`src/rtl/spi_input_conditioner_if.sv`:
```
// SPI pin/conditioned-signal bundle between the raw pads and the slave path.
// Ports: raw pins in; conditioned levels, edge strobes and bit counter out.
interface spi_input_conditioner_if;
  logic       sclk_pin;
  logic       cs_pin;
  logic       mosi_pin;
  logic       sclk;
  logic       cs;
  logic       mosi;
  logic       sclk_posedge;
  logic       sclk_negedge;
  logic       cs_fall;
  logic       cs_rise;
  logic [2:0] bit_count;
  logic       byte_done;

  modport master (
    output sclk_pin, cs_pin, mosi_pin,
    input  sclk, cs, mosi,
    input  sclk_posedge, sclk_negedge,
    input  cs_fall, cs_rise,
    input  bit_count, byte_done
  );

  modport slave (
    input  sclk_pin, cs_pin, mosi_pin,
    output sclk, cs, mosi,
    output sclk_posedge, sclk_negedge,
    output cs_fall, cs_rise,
    output bit_count, byte_done
  );
endinterface

```
`src/rtl/spi_input_conditioner.sv`:
```
// SPI input front-end: synchronize + debounce sclk/cs/mosi, edge strobes,
// per-frame bit counter. Ports: clk, reset (async high), io (slave modport).
module spi_input_conditioner #(
  parameter int SYNC_STAGES   = 2,
  parameter int DEBOUNCE_WAIT = 3,
  parameter int COUNTER_WIDTH = 3
) (
  input logic               clk,
  input logic               reset,
  spi_input_conditioner_if.slave io
);

  // channel order: 0 = sclk, 1 = cs, 2 = mosi
  localparam int NCH = 3;
  localparam logic [NCH-1:0] IDLE = 3'b010;
  localparam logic [COUNTER_WIDTH-1:0] LAST =
    COUNTER_WIDTH'(DEBOUNCE_WAIT - 1);
  localparam logic [COUNTER_WIDTH-1:0] ONE =
    COUNTER_WIDTH'(1);

  logic [NCH-1:0] pin;
  logic [NCH-1:0] s;
  logic [NCH-1:0] cond;
  logic [NCH-1:0] accept;
  logic [NCH-1:0] sync [SYNC_STAGES];
  logic [COUNTER_WIDTH-1:0] cnt [NCH];

  logic       sclk_posedge;
  logic       sclk_negedge;
  logic       cs_fall;
  logic       cs_rise;
  logic       byte_done;
  logic [2:0] bit_count;

  logic gated_rise;
  logic gated_fall;
  logic frame_start;
  logic frame_end;

  assign pin = {io.mosi_pin, io.cs_pin, io.sclk_pin};
  assign s   = sync[SYNC_STAGES-1];

  always_comb begin
    accept = '0;
    for (int i = 0; i < NCH; i++) begin
      accept[i] = (s[i] != cond[i]) && (cnt[i] == LAST);
    end
  end

  // gating uses the cs level held before this edge, so an sclk
  // change landing with the cs fall is dropped, with the cs rise kept
  assign gated_rise  = accept[0] &  s[0] & ~cond[1];
  assign gated_fall  = accept[0] & ~s[0] & ~cond[1];
  assign frame_start = accept[1] & ~s[1];
  assign frame_end   = accept[1] &  s[1];

  always_ff @(posedge clk or posedge reset) begin
    if (reset) begin
      for (int i = 0; i < SYNC_STAGES; i++) begin
        sync[i] <= IDLE;
      end
      for (int i = 0; i < NCH; i++) begin
        cnt[i] <= '0;
      end
      cond <= IDLE;
    end else begin
      sync[0] <= pin;
      for (int i = 1; i < SYNC_STAGES; i++) begin
        sync[i] <= sync[i-1];
      end
      for (int i = 0; i < NCH; i++) begin
        if (s[i] == cond[i]) begin
          cnt[i] <= '0;
        end else if (accept[i]) begin
          cond[i] <= s[i];
          cnt[i]  <= '0;
        end else begin
          cnt[i] <= cnt[i] + ONE;
        end
      end
    end
  end

  always_ff @(posedge clk or posedge reset) begin
    if (reset) begin
      sclk_posedge <= 1'b0;
      sclk_negedge <= 1'b0;
      cs_fall      <= 1'b0;
      cs_rise      <= 1'b0;
      byte_done    <= 1'b0;
      bit_count    <= '0;
    end else begin
      sclk_posedge <= gated_rise;
      sclk_negedge <= gated_fall;
      cs_fall      <= frame_start;
      cs_rise      <= frame_end;
      byte_done    <= gated_rise && !frame_start &&
                      (bit_count == 3'd7);
      if (frame_start) begin
        bit_count <= '0;
      end else if (gated_rise) begin
        bit_count <= bit_count + 3'd1;
      end
    end
  end

  assign io.sclk         = cond[0];
  assign io.cs           = cond[1];
  assign io.mosi         = cond[2];
  assign io.sclk_posedge = sclk_posedge;
  assign io.sclk_negedge = sclk_negedge;
  assign io.cs_fall      = cs_fall;
  assign io.cs_rise      = cs_rise;
  assign io.bit_count    = bit_count;
  assign io.byte_done    = byte_done;

endmodule

```
`src/flat_wrapper.sv`:
```
// flat-port wrapper written by rule: the top's interface ports become plain ports
module spi_input_conditioner_flat 
#(
  parameter int SYNC_STAGES   = 2,
  parameter int DEBOUNCE_WAIT = 3,
  parameter int COUNTER_WIDTH = 3
)
  (clk, reset, io_sclk_pin, io_cs_pin, io_mosi_pin, io_sclk, io_cs, io_mosi, io_sclk_posedge, io_sclk_negedge, io_cs_fall, io_cs_rise, io_bit_count, io_byte_done);
  spi_input_conditioner_if io_i ();
  input logic clk;
  input logic reset;
  input wire logic [$bits(io_i.sclk_pin)-1:0] io_sclk_pin;
  input wire logic [$bits(io_i.cs_pin)-1:0] io_cs_pin;
  input wire logic [$bits(io_i.mosi_pin)-1:0] io_mosi_pin;
  output wire logic [$bits(io_i.sclk)-1:0] io_sclk;
  output wire logic [$bits(io_i.cs)-1:0] io_cs;
  output wire logic [$bits(io_i.mosi)-1:0] io_mosi;
  output wire logic [$bits(io_i.sclk_posedge)-1:0] io_sclk_posedge;
  output wire logic [$bits(io_i.sclk_negedge)-1:0] io_sclk_negedge;
  output wire logic [$bits(io_i.cs_fall)-1:0] io_cs_fall;
  output wire logic [$bits(io_i.cs_rise)-1:0] io_cs_rise;
  output wire logic [$bits(io_i.bit_count)-1:0] io_bit_count;
  output wire logic [$bits(io_i.byte_done)-1:0] io_byte_done;
  assign io_i.sclk_pin = io_sclk_pin;
  assign io_i.cs_pin = io_cs_pin;
  assign io_i.mosi_pin = io_mosi_pin;
  assign io_sclk = io_i.sclk;
  assign io_cs = io_i.cs;
  assign io_mosi = io_i.mosi;
  assign io_sclk_posedge = io_i.sclk_posedge;
  assign io_sclk_negedge = io_i.sclk_negedge;
  assign io_cs_fall = io_i.cs_fall;
  assign io_cs_rise = io_i.cs_rise;
  assign io_bit_count = io_i.bit_count;
  assign io_byte_done = io_i.byte_done;
  spi_input_conditioner #(.SYNC_STAGES(SYNC_STAGES), .DEBOUNCE_WAIT(DEBOUNCE_WAIT), .COUNTER_WIDTH(COUNTER_WIDTH)) u_core (.clk(clk), .reset(reset), .io(io_i));
endmodule
```
`config.mk`:
```
export PLATFORM = ihp-sg13g2
export DESIGN_NAME = spi_input_conditioner_flat
export DESIGN_NICKNAME = d
export VERILOG_FILES = /design/src/rtl/spi_input_conditioner_if.sv /design/src/rtl/spi_input_conditioner.sv /design/src/flat_wrapper.sv
export SDC_FILE = /design/constraint.sdc
export NUM_CORES = 1
export LEC_CHECK = 0
export BUFFER_PORTS_ARGS = -buffer_cell sg13g2_buf_2
export CAP_MARGIN = 0
export CORE_MARGIN = 20
export CORE_UTILIZATION = 25
export CTS_BUF_LIST = sg13g2_buf_4 sg13g2_buf_8 sg13g2_buf_16
export CTS_CLUSTER_DIAMETER = 60
export DETAILED_ROUTE_END_ITERATION = 10
export MAX_ROUTING_LAYER = Metal4
export PLACE_DENSITY = 0.46
export SYNTH_ARGS = -nofsm -noshare
export SYNTH_HDL_FRONTEND = slang
export SYNTH_SLANG_ARGS = --single-unit
export TNS_END_PERCENT = 30
```
`constraint.sdc`:
```
create_clock -name clk -period 0.9 [get_ports clk]
set_input_delay 0.09 -clock clk [delete_from_list [all_inputs] [get_ports clk]]
set_output_delay 0.09 -clock clk [all_outputs]
set_load 0.02 [all_outputs]
```
# == Word level (Yosys, flattened, before mapping) ==
# Cells that the tools add are included.
# totals
register_bits,26
input_bits,5
elab_cells,58
# classes
addsub,4
eq_ne,10
mux,8
bitwise,12
reduce_logical,10
# op_table
operator,count
3-bit 2-to-1 mux,8
"3-bit by 1-bit adder with 3-bit output, second input constant",4
"3-bit by 2-bit == test with 1-bit output, second input constant",3
1-bit bitwise AND,6
1-bit NOT,6
2-bit AND reduction,3
1-bit logical AND,5
1-bit == test,3
"3-bit == test, second input constant",1
1-bit != test,3
2-bit nonzero test,1
1-bit zero test,1

# == Logic depth before layout (Yosys ltp) ==
# Gate-level depths: netlist of run 1.
# logic_depth
word_depth,6
ltp_mapped,4
mapped_depth_nobuf,4

# == Worst setup path after synthesis of run 1 ==
# No wires, ideal clock.
# synth_timing
path_kind,register -> register
start,reg u_core.cond[0]
end,"reg u_core.bit_count[2], in the netlist u_core.io.bit_count[2]"
setup_ps,119
t_arrival_ps,678
required_ps,781
slack_ps,103
path_stages_with_launch,5
n_path_buf,0
synth_period_minus_slack_ps,797
path_cell_list,dfrbpq_1 > nand3b_1 > nor4_1 > xnor2_1 > nor2_1
# synth_via
elab_chain_len,5
# synth_rtl
item,line_no,text
start: declaration,spi_input_conditioner.sv:23,logic [NCH-1:0] cond;
start signal: indexed assignment,spi_input_conditioner.sv:75,cond[i] <= s[i];
1-bit != test,spi_input_conditioner.sv:46,accept[i] = (s[i] != cond[i]) && (cnt[i] == LAST);
1-bit logical AND,spi_input_conditioner.sv:46,
1-bit bitwise AND (2 in a row),spi_input_conditioner.sv:52,assign gated_rise = accept[0] & s[0] & ~cond[1];
2-bit nonzero test (no line),--,
end signal: assignment,spi_input_conditioner.sv:102,bit_count <= bit_count + 3'd1;
end: declaration,spi_input_conditioner.sv:33,logic [2:0] bit_count;
# Every way passes these cells.
# A chain may end at the register's enable or synchronous reset.

# == Worst setup path after layout of run 1 ==
# layout_timing
start,reg u_core.cnt[6] (netlist name)
end,"reg u_core.bit_count[2], in the netlist u_core.io.bit_count[2]"
# layout_via
elab_chain_len,5
# layout_rtl
item,line_no,text
start: declaration,spi_input_conditioner.sv:26,logic [COUNTER_WIDTH-1:0] cnt [NCH];
start signal: indexed assignment,spi_input_conditioner.sv:78,cnt[i] <= cnt[i] + ONE;
3-bit by 2-bit == test with 1-bit output,spi_input_conditioner.sv:46,
1-bit logical AND,spi_input_conditioner.sv:46,
1-bit bitwise AND (2 in a row),spi_input_conditioner.sv:52,
2-bit nonzero test (no line),--,
# Every way passes these cells.

==> results of run 1 <==
[routing by layer]
layer | routed length [um] | vias to the layer above | global-route usage | part of all wire
Metal1 | - | 360 | - | -
Metal2 | 1350 | 291 | 0.0601 | 0.51
Metal3 | 1250 | 6 | 0.0420 | 0.48
Metal4 | 25 | 0 | 0 | 0.0095
Metal5 | 0 | - | - | 0
[registers in the layout, indices dropped and copies added, names as in the netlist]
register,flops
u_core.cnt,9
u_core.io.cs_fall,1
u_core.io.cs_rise,1
u_core.s,3
u_core.io.sclk_negedge,1
u_core.io.sclk_posedge,1
u_core.io.bit_count,3
u_core.sync,3
u_core.io.byte_done,1
u_core.cond,3
[logic make-up after synthesis]
family | Yosys count
compound gates | 4
xor+xnor | 8
buf+inv | 8
flops | 26
mux | 2
simple gates | 37
[power breakdown]
group	total (mW)	internal, mW	switching (mW)
combinational	0.567	0.275	0.291
sequential	2.04	1.90	0.138
clock	0.458	0.212	0.246
[worst max-delay path, stage by stage (launching register included)]
cell,delay [ns]
dfrbpq_1,0.22
nand2b_1,0.14
nor4_1,0.18
xnor2_1,0.13
nor2_1,0.04
[final timing paths]
kind                                                      end                startpoint  slack (ns)  cells past startpoint
setup / recovery           u_core.io.bit_count[2]$_DFFE_PP0P_   u_core.cnt[6]$_DFF_PP0_        0.08                      4
hold reg to reg                         u_core.s[0]$_DFF_PP0_  u_core.sync[3]$_DFF_PP0_        0.20                      0
setup reg to reg           u_core.io.bit_count[2]$_DFFE_PP0P_   u_core.cnt[6]$_DFF_PP0_        0.08                      4
max in group asynchronous             u_core.cnt[1]$_DFF_PP0_                     reset        0.46                      3
hold / removal                          u_core.s[0]$_DFF_PP0_  u_core.sync[3]$_DFF_PP0_        0.20                      0
min in group asynchronous             u_core.cnt[5]$_DFF_PP0_                     reset        0.23                      2
[cell type report]
class | count | area, um^2
clock inverters | 2 | 10.9
clock buffers | 5 | 72.6
multi-input cells | 51 | 537
flip-flops and latches | 26 | 1270
fillers | 475 | 4970
inverters | 8 | 43.5
repair buffers | 24 | 234
[placed cells by master (no fill, tap or decap)]
| cell type | count |
|---|---|
| nor3_1 | 6 |
| buf_1 | 3 |
| inv_1 | 10 |
| nand2b_1 | 2 |
| and2_1 | 2 |
| o21ai_1 | 1 |
| nand3b_1 | 4 |
| xor2_1 | 3 |
| nor4_2 | 1 |
| a21oi_1 | 3 |
| nand2_1 | 6 |
| and4_1 | 1 |
| nor2b_1 | 1 |
| xnor2_1 | 5 |
| and3_1 | 1 |
| buf_4 | 5 |
| buf_2 | 18 |
| nor2_1 | 11 |
| nand2b_2 | 1 |
| mux2_1 | 2 |
| dfrbpq_1 | 26 |
| dlygate4sd3_1 | 3 |
| nor4_1 | 1 |
[through the flow]
stage	instances	power (mW)
CTS	116	3.10
detailed placement	106	2.63
floorplan	85	2.42
global placement	106	2.61
finish	116	3.06
global route	116	3.21
==> impl_results.md, run 1 <==
* Tightest Pin Transition at 0.176 ns
* Total number of vias at about 660
* Vias per cell at approximately 5.7
* Yosys reg bits at 26
* Setup ws final at between 0.07 and 0.08 ns
* Final instance area at 2170 um^2
* Die span in y at about 130 um
* Worst hold slack at about 0.2 ns
* Crit Path Class: register to register
* CTS Buf Count at 5
* Post-synthesis compound-gate area fraction at 0.0196
* Final core occ at 0.304
* Hold Fails Final Rpt at 0
* Status: complete, no violations
* Final setup viols at 0
* N_diodes at 0
* Gr usage total at 0.0348
* Initial antenna violation count at 0
* Slew HR at 0.930
* Vias in the first global route at between 700 and 800
* DRC viols at 0
* Clock Skew at around 0.0027 ns
* Die Width at 126 um
* Initial drt markers at 17
* Post-CTS Resized at 0
* Worst-path fanout max at 6
* Detailed Place HPWL at between 1.5 and 2 mm
* Synth area leader: dfrbpq_1
* Mapped cell area at ~1900 um^2
* Post-synthesis mux area share at 0.0196
* Drt first pass iters at 4
* PwrDens at around 1400 nW/um^2
* CORE AREA at 7150 um^2
* Top-count cell post-synth: dfrbpq_1
* Largest net degree at the start of global routing at 9
* Fraction of layout cells with a size suffix above 1 at 0.216
* Placement Cell Area at between 2000 and 2500 um^2
* Most common library cells after synthesis: dfrbpq_1, nor2_1, inv_1
* Maximum clock frequency at ~1200 MHz
* Worst skew pair latency at ~0.20 ns
* P&R area growth vs syn at 17.1%
* Max-cap violations at 0
* WL per Instance at approximately 23 um
* Synthesized Nets at 90
* RD Place Congestion at 0.580
* Lkg Pwr at 318 nW
* Hold Path Class: register to register
* Rows at 22
* Clock transition at path regs at around 0.05 ns
* H-tree Lvls at 2
* Largest cells by area after synthesis: dfrbpq_1, nor2_1, xnor2_1, nor3_1, nand3b_1
* Ys Warns at 1
* Post-synthesis cell count at between 80 and 90
* Full die area at between 15000 and 20000 um^2
* Setup crit end kind: register
* Main flop type after synthesis: dfrbpq_1
* DRT Wirelength at roughly 2.6 mm
* RSZ-0062 raised after global routing: no
* Total negative slack at 0 ns
* Postcts setup bufs at 0
* Max-fanout violation count at 0
* DP Worst Slack at 0.0819 ns
* Setup crit start kind: register
* CTS sink count at 26
* Simple-gate area share of the yosys netlist at 0.188
* # hold bufs at CTS at 3
* Port buffer count at 15
* Maximum VDD drop at between 0.002 and 0.003 V
* Top cell type's share of synthesized area at 0.687
* Sequential share of the synthesized area at 0.687
* CTS Buffer Depth at 2
* Largest family of logic cells by synthesized area: simple AND/OR/NAND/NOR gates
* Final Slew Violations at 0
* Xor and xnor area share after synthesis at 0.0626
* Critical Path AT at about 0.91 ns
* Period utilization at 0.916
* Critical Path RT at just under 1 ns
* Number of I/O pins at 16
* Root Buffer Master: buf_4
* First-pass GRT wire length at approximately 4.2 mm
* Avg Cell Area, Syn at 21.8 um^2
* Post-synthesis cell type count at 19
* CTS tree: done
* Final #Nets at about 120
* Congestion Overflow GR at 0
* Tap Cells at 0
* Initial Util at 0.260
* DRT antenna net count at 0
* Fin crit period at about 0.8 ns
No activity file was read; power rests on OpenSTA's default activity.
==> inputs of run 2 (changes only) <==
CORE_ASPECT_RATIO = 1.25   (was unset)
CORE_MARGIN = 30   (was 20)
==> run 2 against run 1 <==
Effect of this change: cell count unchanged; largest cell class unchanged; clock power fell by 2%; critical endpoint is now u_core.io.bit_count[1]$_DFFE_PP0P_; total power grew 0.32%; setup slack better by 0.0072 ns; largest power group unchanged; flip-flop and latch count unchanged; sequential power about the same; hold slack worse by 0.0044 ns; combinational power grew 3.9%; final area up 1.7%.
==> impl_results.md, run 2 (same netlist as run 1, synthesis figures left out) <==
* Status: complete, no violations
* Tap Cells at 0
* Rows at 25
* DRC viols at 0
* Pint at 2.40 mW
* Die span in y at ~160 um
* Max FFs per register at 9
* Lkg Pwr at roughly 320 nW
* Hold Fails Final Rpt at 0
* Most common cell after layout, fill and taps aside: dfrbpq_1
* CTS Buf Count at 5
* N_diodes at 0
* Maximum clock frequency at approximately 1200 MHz
* First-pass GRT wire length at about 4.2 mm
* Tightest Pin Transition at approximately 0.23 ns
* Period utilization at 0.908
* Most frequent cells in the layout: dfrbpq_1, buf_2, nor2_1
* Initial antenna violation count at 0
* Largest net degree at the start of global routing at 9
* CTS Buffer Depth at 2
* Vias per cell at roughly 5.5
* Worst skew pair latency at ~0.20 ns
* H-tree Lvls at 2
* Detailed Place HPWL at between 2 and 2.5 mm
* Port buffer count at 15
* Vias in the first global route at approximately 620
* Crit Path Class: register to register
* Crit path capture: u_core.io.bit_count[1]$_DFFE_PP0P_
* Initial drt markers at 50
* Setup ws final at between 0.08 and 0.09 ns
* CORE AREA at between 7000 and 8000 um^2
* Critical Path RT at ~0.99 ns
* Clock transition at path regs at about 0.050 ns
* RD Place Congestion at ~0.6
* Max-cap violations at 0
* Total power at approximately 3.1 mW
* Initial Util at 0.257
* Fin crit period at around 0.82 ns
* DRT Wirelength at about 2.8 mm
* Reg2reg path depth at 4
* Sw frac at 0.219
* Gr usage total at 0.0270
* FF-to-FF Start: u_core.cnt[8]$_DFF_PP0_
* DP Worst Slack at approximately 0.078 ns
* Total number of vias at 638
* Multi-input gate area at 537 um^2
* Metal2 Wirelength at about 1.6 mm
* RSZ-0062 raised after global routing: no
* Comb pwr share at 0.192
* PwrDens at about 1400 nW/um^2
* Switch Pwr at ~0.67 mW
* Maximum VDD drop at roughly 0.0057 V
* Full die area at about 21000 um^2
* Congestion Overflow GR at 0
* Worst Hold Depth at 0
* Setup crit start kind: register
* Metal4 wire length at 31 um
* Critical Path AT at approximately 0.9 ns
* Final setup viols at 0
* Final Slew Violations at 0
* Slew HR at 0.910
* Sequential share of power at 0.662
* Worst-path fanout max at 5
* Crit path from: u_core.cnt[8]$_DFF_PP0_
* Clock Skew at 0.00298 ns
* Metal3 WL post-DR at about 1.1 mm
* Setup crit end kind: register
* Clock share of power at 0.147
* Die Width at approximately 140 um
* # fillers at 485
* Total negative slack at 0 ns
* CTS sink count at 26
* CTS tree: done
* WL per Instance at about 24 um
* Hold Path Class: register to register
* Number of I/O pins at 16
* P&R area growth vs syn at 19.1%
* Largest Register: u_core.cnt
* Postcts setup bufs at 0
* Fraction of layout cells with a size suffix above 1 at 0.224
* DRT antenna net count at 0
* Final #Nets at around 120
* Drt first pass iters at 4
* Reg2reg end: u_core.io.bit_count[1]$_DFFE_PP0P_
* Max-fanout violation count at 0
* R2R setup slack at 0.08 ns
* Sequential Area at ~1300 um^2
* Root Buffer Master: buf_4
[run 2: cell type report]
type                    instances  area share
flip-flops and latches         26       0.577
multi-input cells              51       0.243
repair buffers                 24       0.122
clock buffers                   5      0.0329
inverters                       8      0.0197
clock inverters                 2     0.00493
[run 2: what timing repair did]
| item | in CTS | in global routing |
|---|---|---|
| hold buffers | 3 | 0 |
| endpoints found under the hold margin | 3 | 0 |
| endpoints found under the setup margin | 0 | 0 |
| resized for setup | 0 | 0 |
[run 2: worst min path at each step]
stage,startpoint,end,slack (ns)
floorplan,io_sclk_pin,u_core.sync[3]$_DFF_PP0_,0.12
global placement,io_sclk_pin,u_core.sync[3]$_DFF_PP0_,0.18
detailed placement,io_mosi_pin,u_core.sync[5]$_DFF_PP0_,0.18
CTS,u_core.sync[3]$_DFF_PP0_,u_core.s[0]$_DFF_PP0_,0.20
global route,u_core.sync[3]$_DFF_PP0_,u_core.s[0]$_DFF_PP0_,0.19
finish,u_core.sync[3]$_DFF_PP0_,u_core.s[0]$_DFF_PP0_,0.20
[run 2: routing by layer]
layer | part of all wire | vias to the layer above | track usage
Metal5 | 0 | - | -
Metal4 | 0.011 | 0 | 0
Metal3 | 0.40 | 8 | 0.0297
Metal2 | 0.58 | 267 | 0.0505
Metal1 | - | 363 | -
[run 2: critical path, stage by stage (launching register included)]
cell	delay, ns
dfrbpq_1	0.20
nand2b_2	0.15
nor3_1	0.19
xnor2_1	0.13
nor2_1	0.05
[run 2: power by group through the flow]
stage	Combinational, mW	Sequential [mW]	Clock, mW
global placement	0.579	2.05	0
finish	0.589	2.03	0.451
CTS	0.604	2.04	0.470
floorplan	0.336	2.09	0
detailed placement	0.591	2.06	0
global route	0.651	2.06	0.514
[run 2: metrics by stage]
stage	hold WS, ns	std cells	utilization	instance area (um^2)
global placement	0.182	106	0.288	2080
detailed placement	0.181	106	0.288	2080
finish	0.195	116	0.306	2210
floorplan	0.122	85	-	1850
CTS	0.197	116	0.306	2210
global route	0.195	116	0.306	2210
==> inputs of run 3 (changes only) <==
ABC_CLOCK_PERIOD_IN_PS = 900   (was unset)
CORE_AREA = 30 30 93 96   (was unset)
CORE_ASPECT_RATIO = unset   (was 1.25)
CORE_MARGIN = unset   (was 30)
CORE_UTILIZATION = unset   (was 25)
DIE_AREA = 0 0 123 126   (was unset)
PLACE_DENSITY = 0.75   (was 0.46)
==> run 3 against run 2 <==
Effect of this change: first-iteration DRC count shrank 78%; fmax decreased by 4.0%; wire length down 8.9%; cell count shrank 1.7%; clock skew is essentially flat; largest power group unchanged; clock power decreased by 2%; via count down 3.3%; utilization rose by 23 points; largest cell class unchanged.
==> impl_results.md, run 3 (same netlist as run 1, synthesis figures left out) <==
* Maximum clock frequency at about 1200 MHz
* Max-fanout violation count at 0
* Crit path largest cell delay at 0.23 ns
* Congestion Overflow GR at 0
* Crit Path Class: register to register
* Tightest Pin Transition at around 0.19 ns
* Final Slew Violations at 0
* PwrDens at ~1400 nW/um^2
* Fraction of layout cells with a size suffix above 1 at 0.228
* Max FFs per register at 9
* Clock Skew at ~0.0026 ns
* Multi-input gate area at about 540 um^2
* Fin crit period at about 0.85 ns
* Maximum VDD drop at ~0.013 V
* Total negative slack at 0 ns
* Vias per cell at between 5 and 6
* Max-cap violations at 0
* # fillers at 219
* RD Place Congestion at 0.600
* Setup crit end kind: register
* CTS Buf Count at 5
* Critical Path AT at around 0.93 ns
* DRC viols at 0
* Gr usage total at 0.0345
* H-tree Lvls at 2
* Hold Fails Final Rpt at 0
* Die Width at between 100 and 150 um
* Worst-path fanout max at 6
* Die span in y at around 130 um
* Worst skew pair latency at approximately 0.19 ns
* Final instance area at ~2200 um^2
* Largest net degree at the start of global routing at 9
* RSZ-0062 raised after global routing: no
* Detailed Place HPWL at 1.96 mm
* WL per Instance at between 20 and 25 um
* Initial Util at 0.462
* R2R setup slack at between 0.04 and 0.05 ns
* Clock transition at path regs at roughly 0.05 ns
* P&R area growth vs syn at 16.7%
* CTS Buffer Depth at 2
* DRT antenna net count at 0
* Total number of vias at between 600 and 700
* Number of I/O pins at 16
* Final setup viols at 0
* Period utilization at 0.945
* Cell breakdown of the critical path: nand2b_1, nor4_1, xnor2_1, nor2_1
* Critical Path RT at 0.98 ns
* Non-filler instance count after layout at about 110
* Root Buffer Master: buf_4
* Tap Cells at 0
* Final #Nets at 119
* Full die area at about 15000 um^2
* Status: complete, no violations
* Most common cell after layout, fill and taps aside: dfrbpq_1
* Initial drt markers at 11
* Largest Register: u_core.cnt
* Port buffer count at 15
* N_diodes at 0
* Lkg Pwr at 127 nW
* CTS sink count at 26
* Inst Count DP at about 100
* Slowest-stage cell, CP: dfrbpq_1
* Rows at 17
* First-pass GRT wire length at about 4.1 mm
* Sequential Area at between 1000 and 1500 um^2
* Hold Path Class: register to register
* CTS tree: done
* Slew HR at 0.925
* Drt first pass iters at 2
* Total power at 3.04 mW
* Vias in the first global route at approximately 700
* Setup crit start kind: register
* Worst hold slack at approximately 0.20 ns
* Initial antenna violation count at 0
* CORE AREA at roughly 4000 um^2
* Most frequent cells in the layout: dfrbpq_1, buf_2, nor2_1
* DRT Wirelength at ~2.5 mm
* Placement Cell Area at between 2000 and 2500 um^2
## run 3: cell count changes in the layout (fill, tap and decap cells not counted), sizes merged
| cell | before | now |
|---|---|---|
| buf | 26 | 24 |
## run 3: area by class of cell
cell class              count  area share
repair buffers             22       0.101
clock buffers               5      0.0335
inverters                   8      0.0201
multi-input cells          51       0.251
clock inverters             2     0.00503
flip-flops and latches     26       0.588
## run 3: what timing repair did
action                     4_1_cts  5_1_grt
setup buffers                    0        0
resized for setup                0        1
hold buffers                     3        0
setup endpoints to repair        0        1
hold endpoints to repair         3        0
## run 3: path summary, 6_finish.rpt
check / endpoint / cells past startpoint / startpoint
min in group asynchronous: u_core.cond[2]$_DFFE_PP0P_ / 2 / reset
worst max register to register: u_core.io.bit_count[2]$_DFFE_PP0P_ / 4 / u_core.cnt[6]$_DFF_PP0_
worst max-delay path: u_core.io.bit_count[2]$_DFFE_PP0P_ / 4 / u_core.cnt[6]$_DFF_PP0_
worst min register to register: u_core.s[0]$_DFF_PP0_ / 0 / u_core.sync[3]$_DFF_PP0_
max in group asynchronous: u_core.cond[0]$_DFFE_PP0P_ / 3 / reset
worst min-delay path: u_core.s[0]$_DFF_PP0_ / 0 / u_core.sync[3]$_DFF_PP0_
## run 3: worst max-delay path, delay by kind of cell, from the launching register on
family / cells / cell delay [ns]
AND/OR/NAND/NOR: 3 / 0.38
flip-flops: 1 / 0.23
XOR/XNOR: 1 / 0.13
## run 3: per-stage QoR
| step | util | worst slack, ns |
|---|---|---|
| floorplan | - | 0.103 |
| global placement | 0.505 | 0.102 |
| CTS | 0.538 | 0.0671 |
| detailed placement | 0.505 | 0.0850 |
| finish | 0.540 | 0.0492 |
| global route | 0.540 | 0.00524 |
## run 3: layer usage
metal / routed length [um] / share of wire / global-route usage / vias up
Metal1: - / - / - / 355
Metal5: 0 / 0 / - / -
Metal4: 0 / 0 / 0 / 0
Metal2: 1450 / 0.57 / 0.0595 / 262
Metal3: 1080 / 0.43 / 0.0416 / 0
## run 3: power breakdown
part / internal [mW] / total, mW / switching [mW]
combinational: 0.263 / 0.538 / 0.275
sequential: 1.90 / 2.06 / 0.155
clock: 0.212 / 0.444 / 0.232
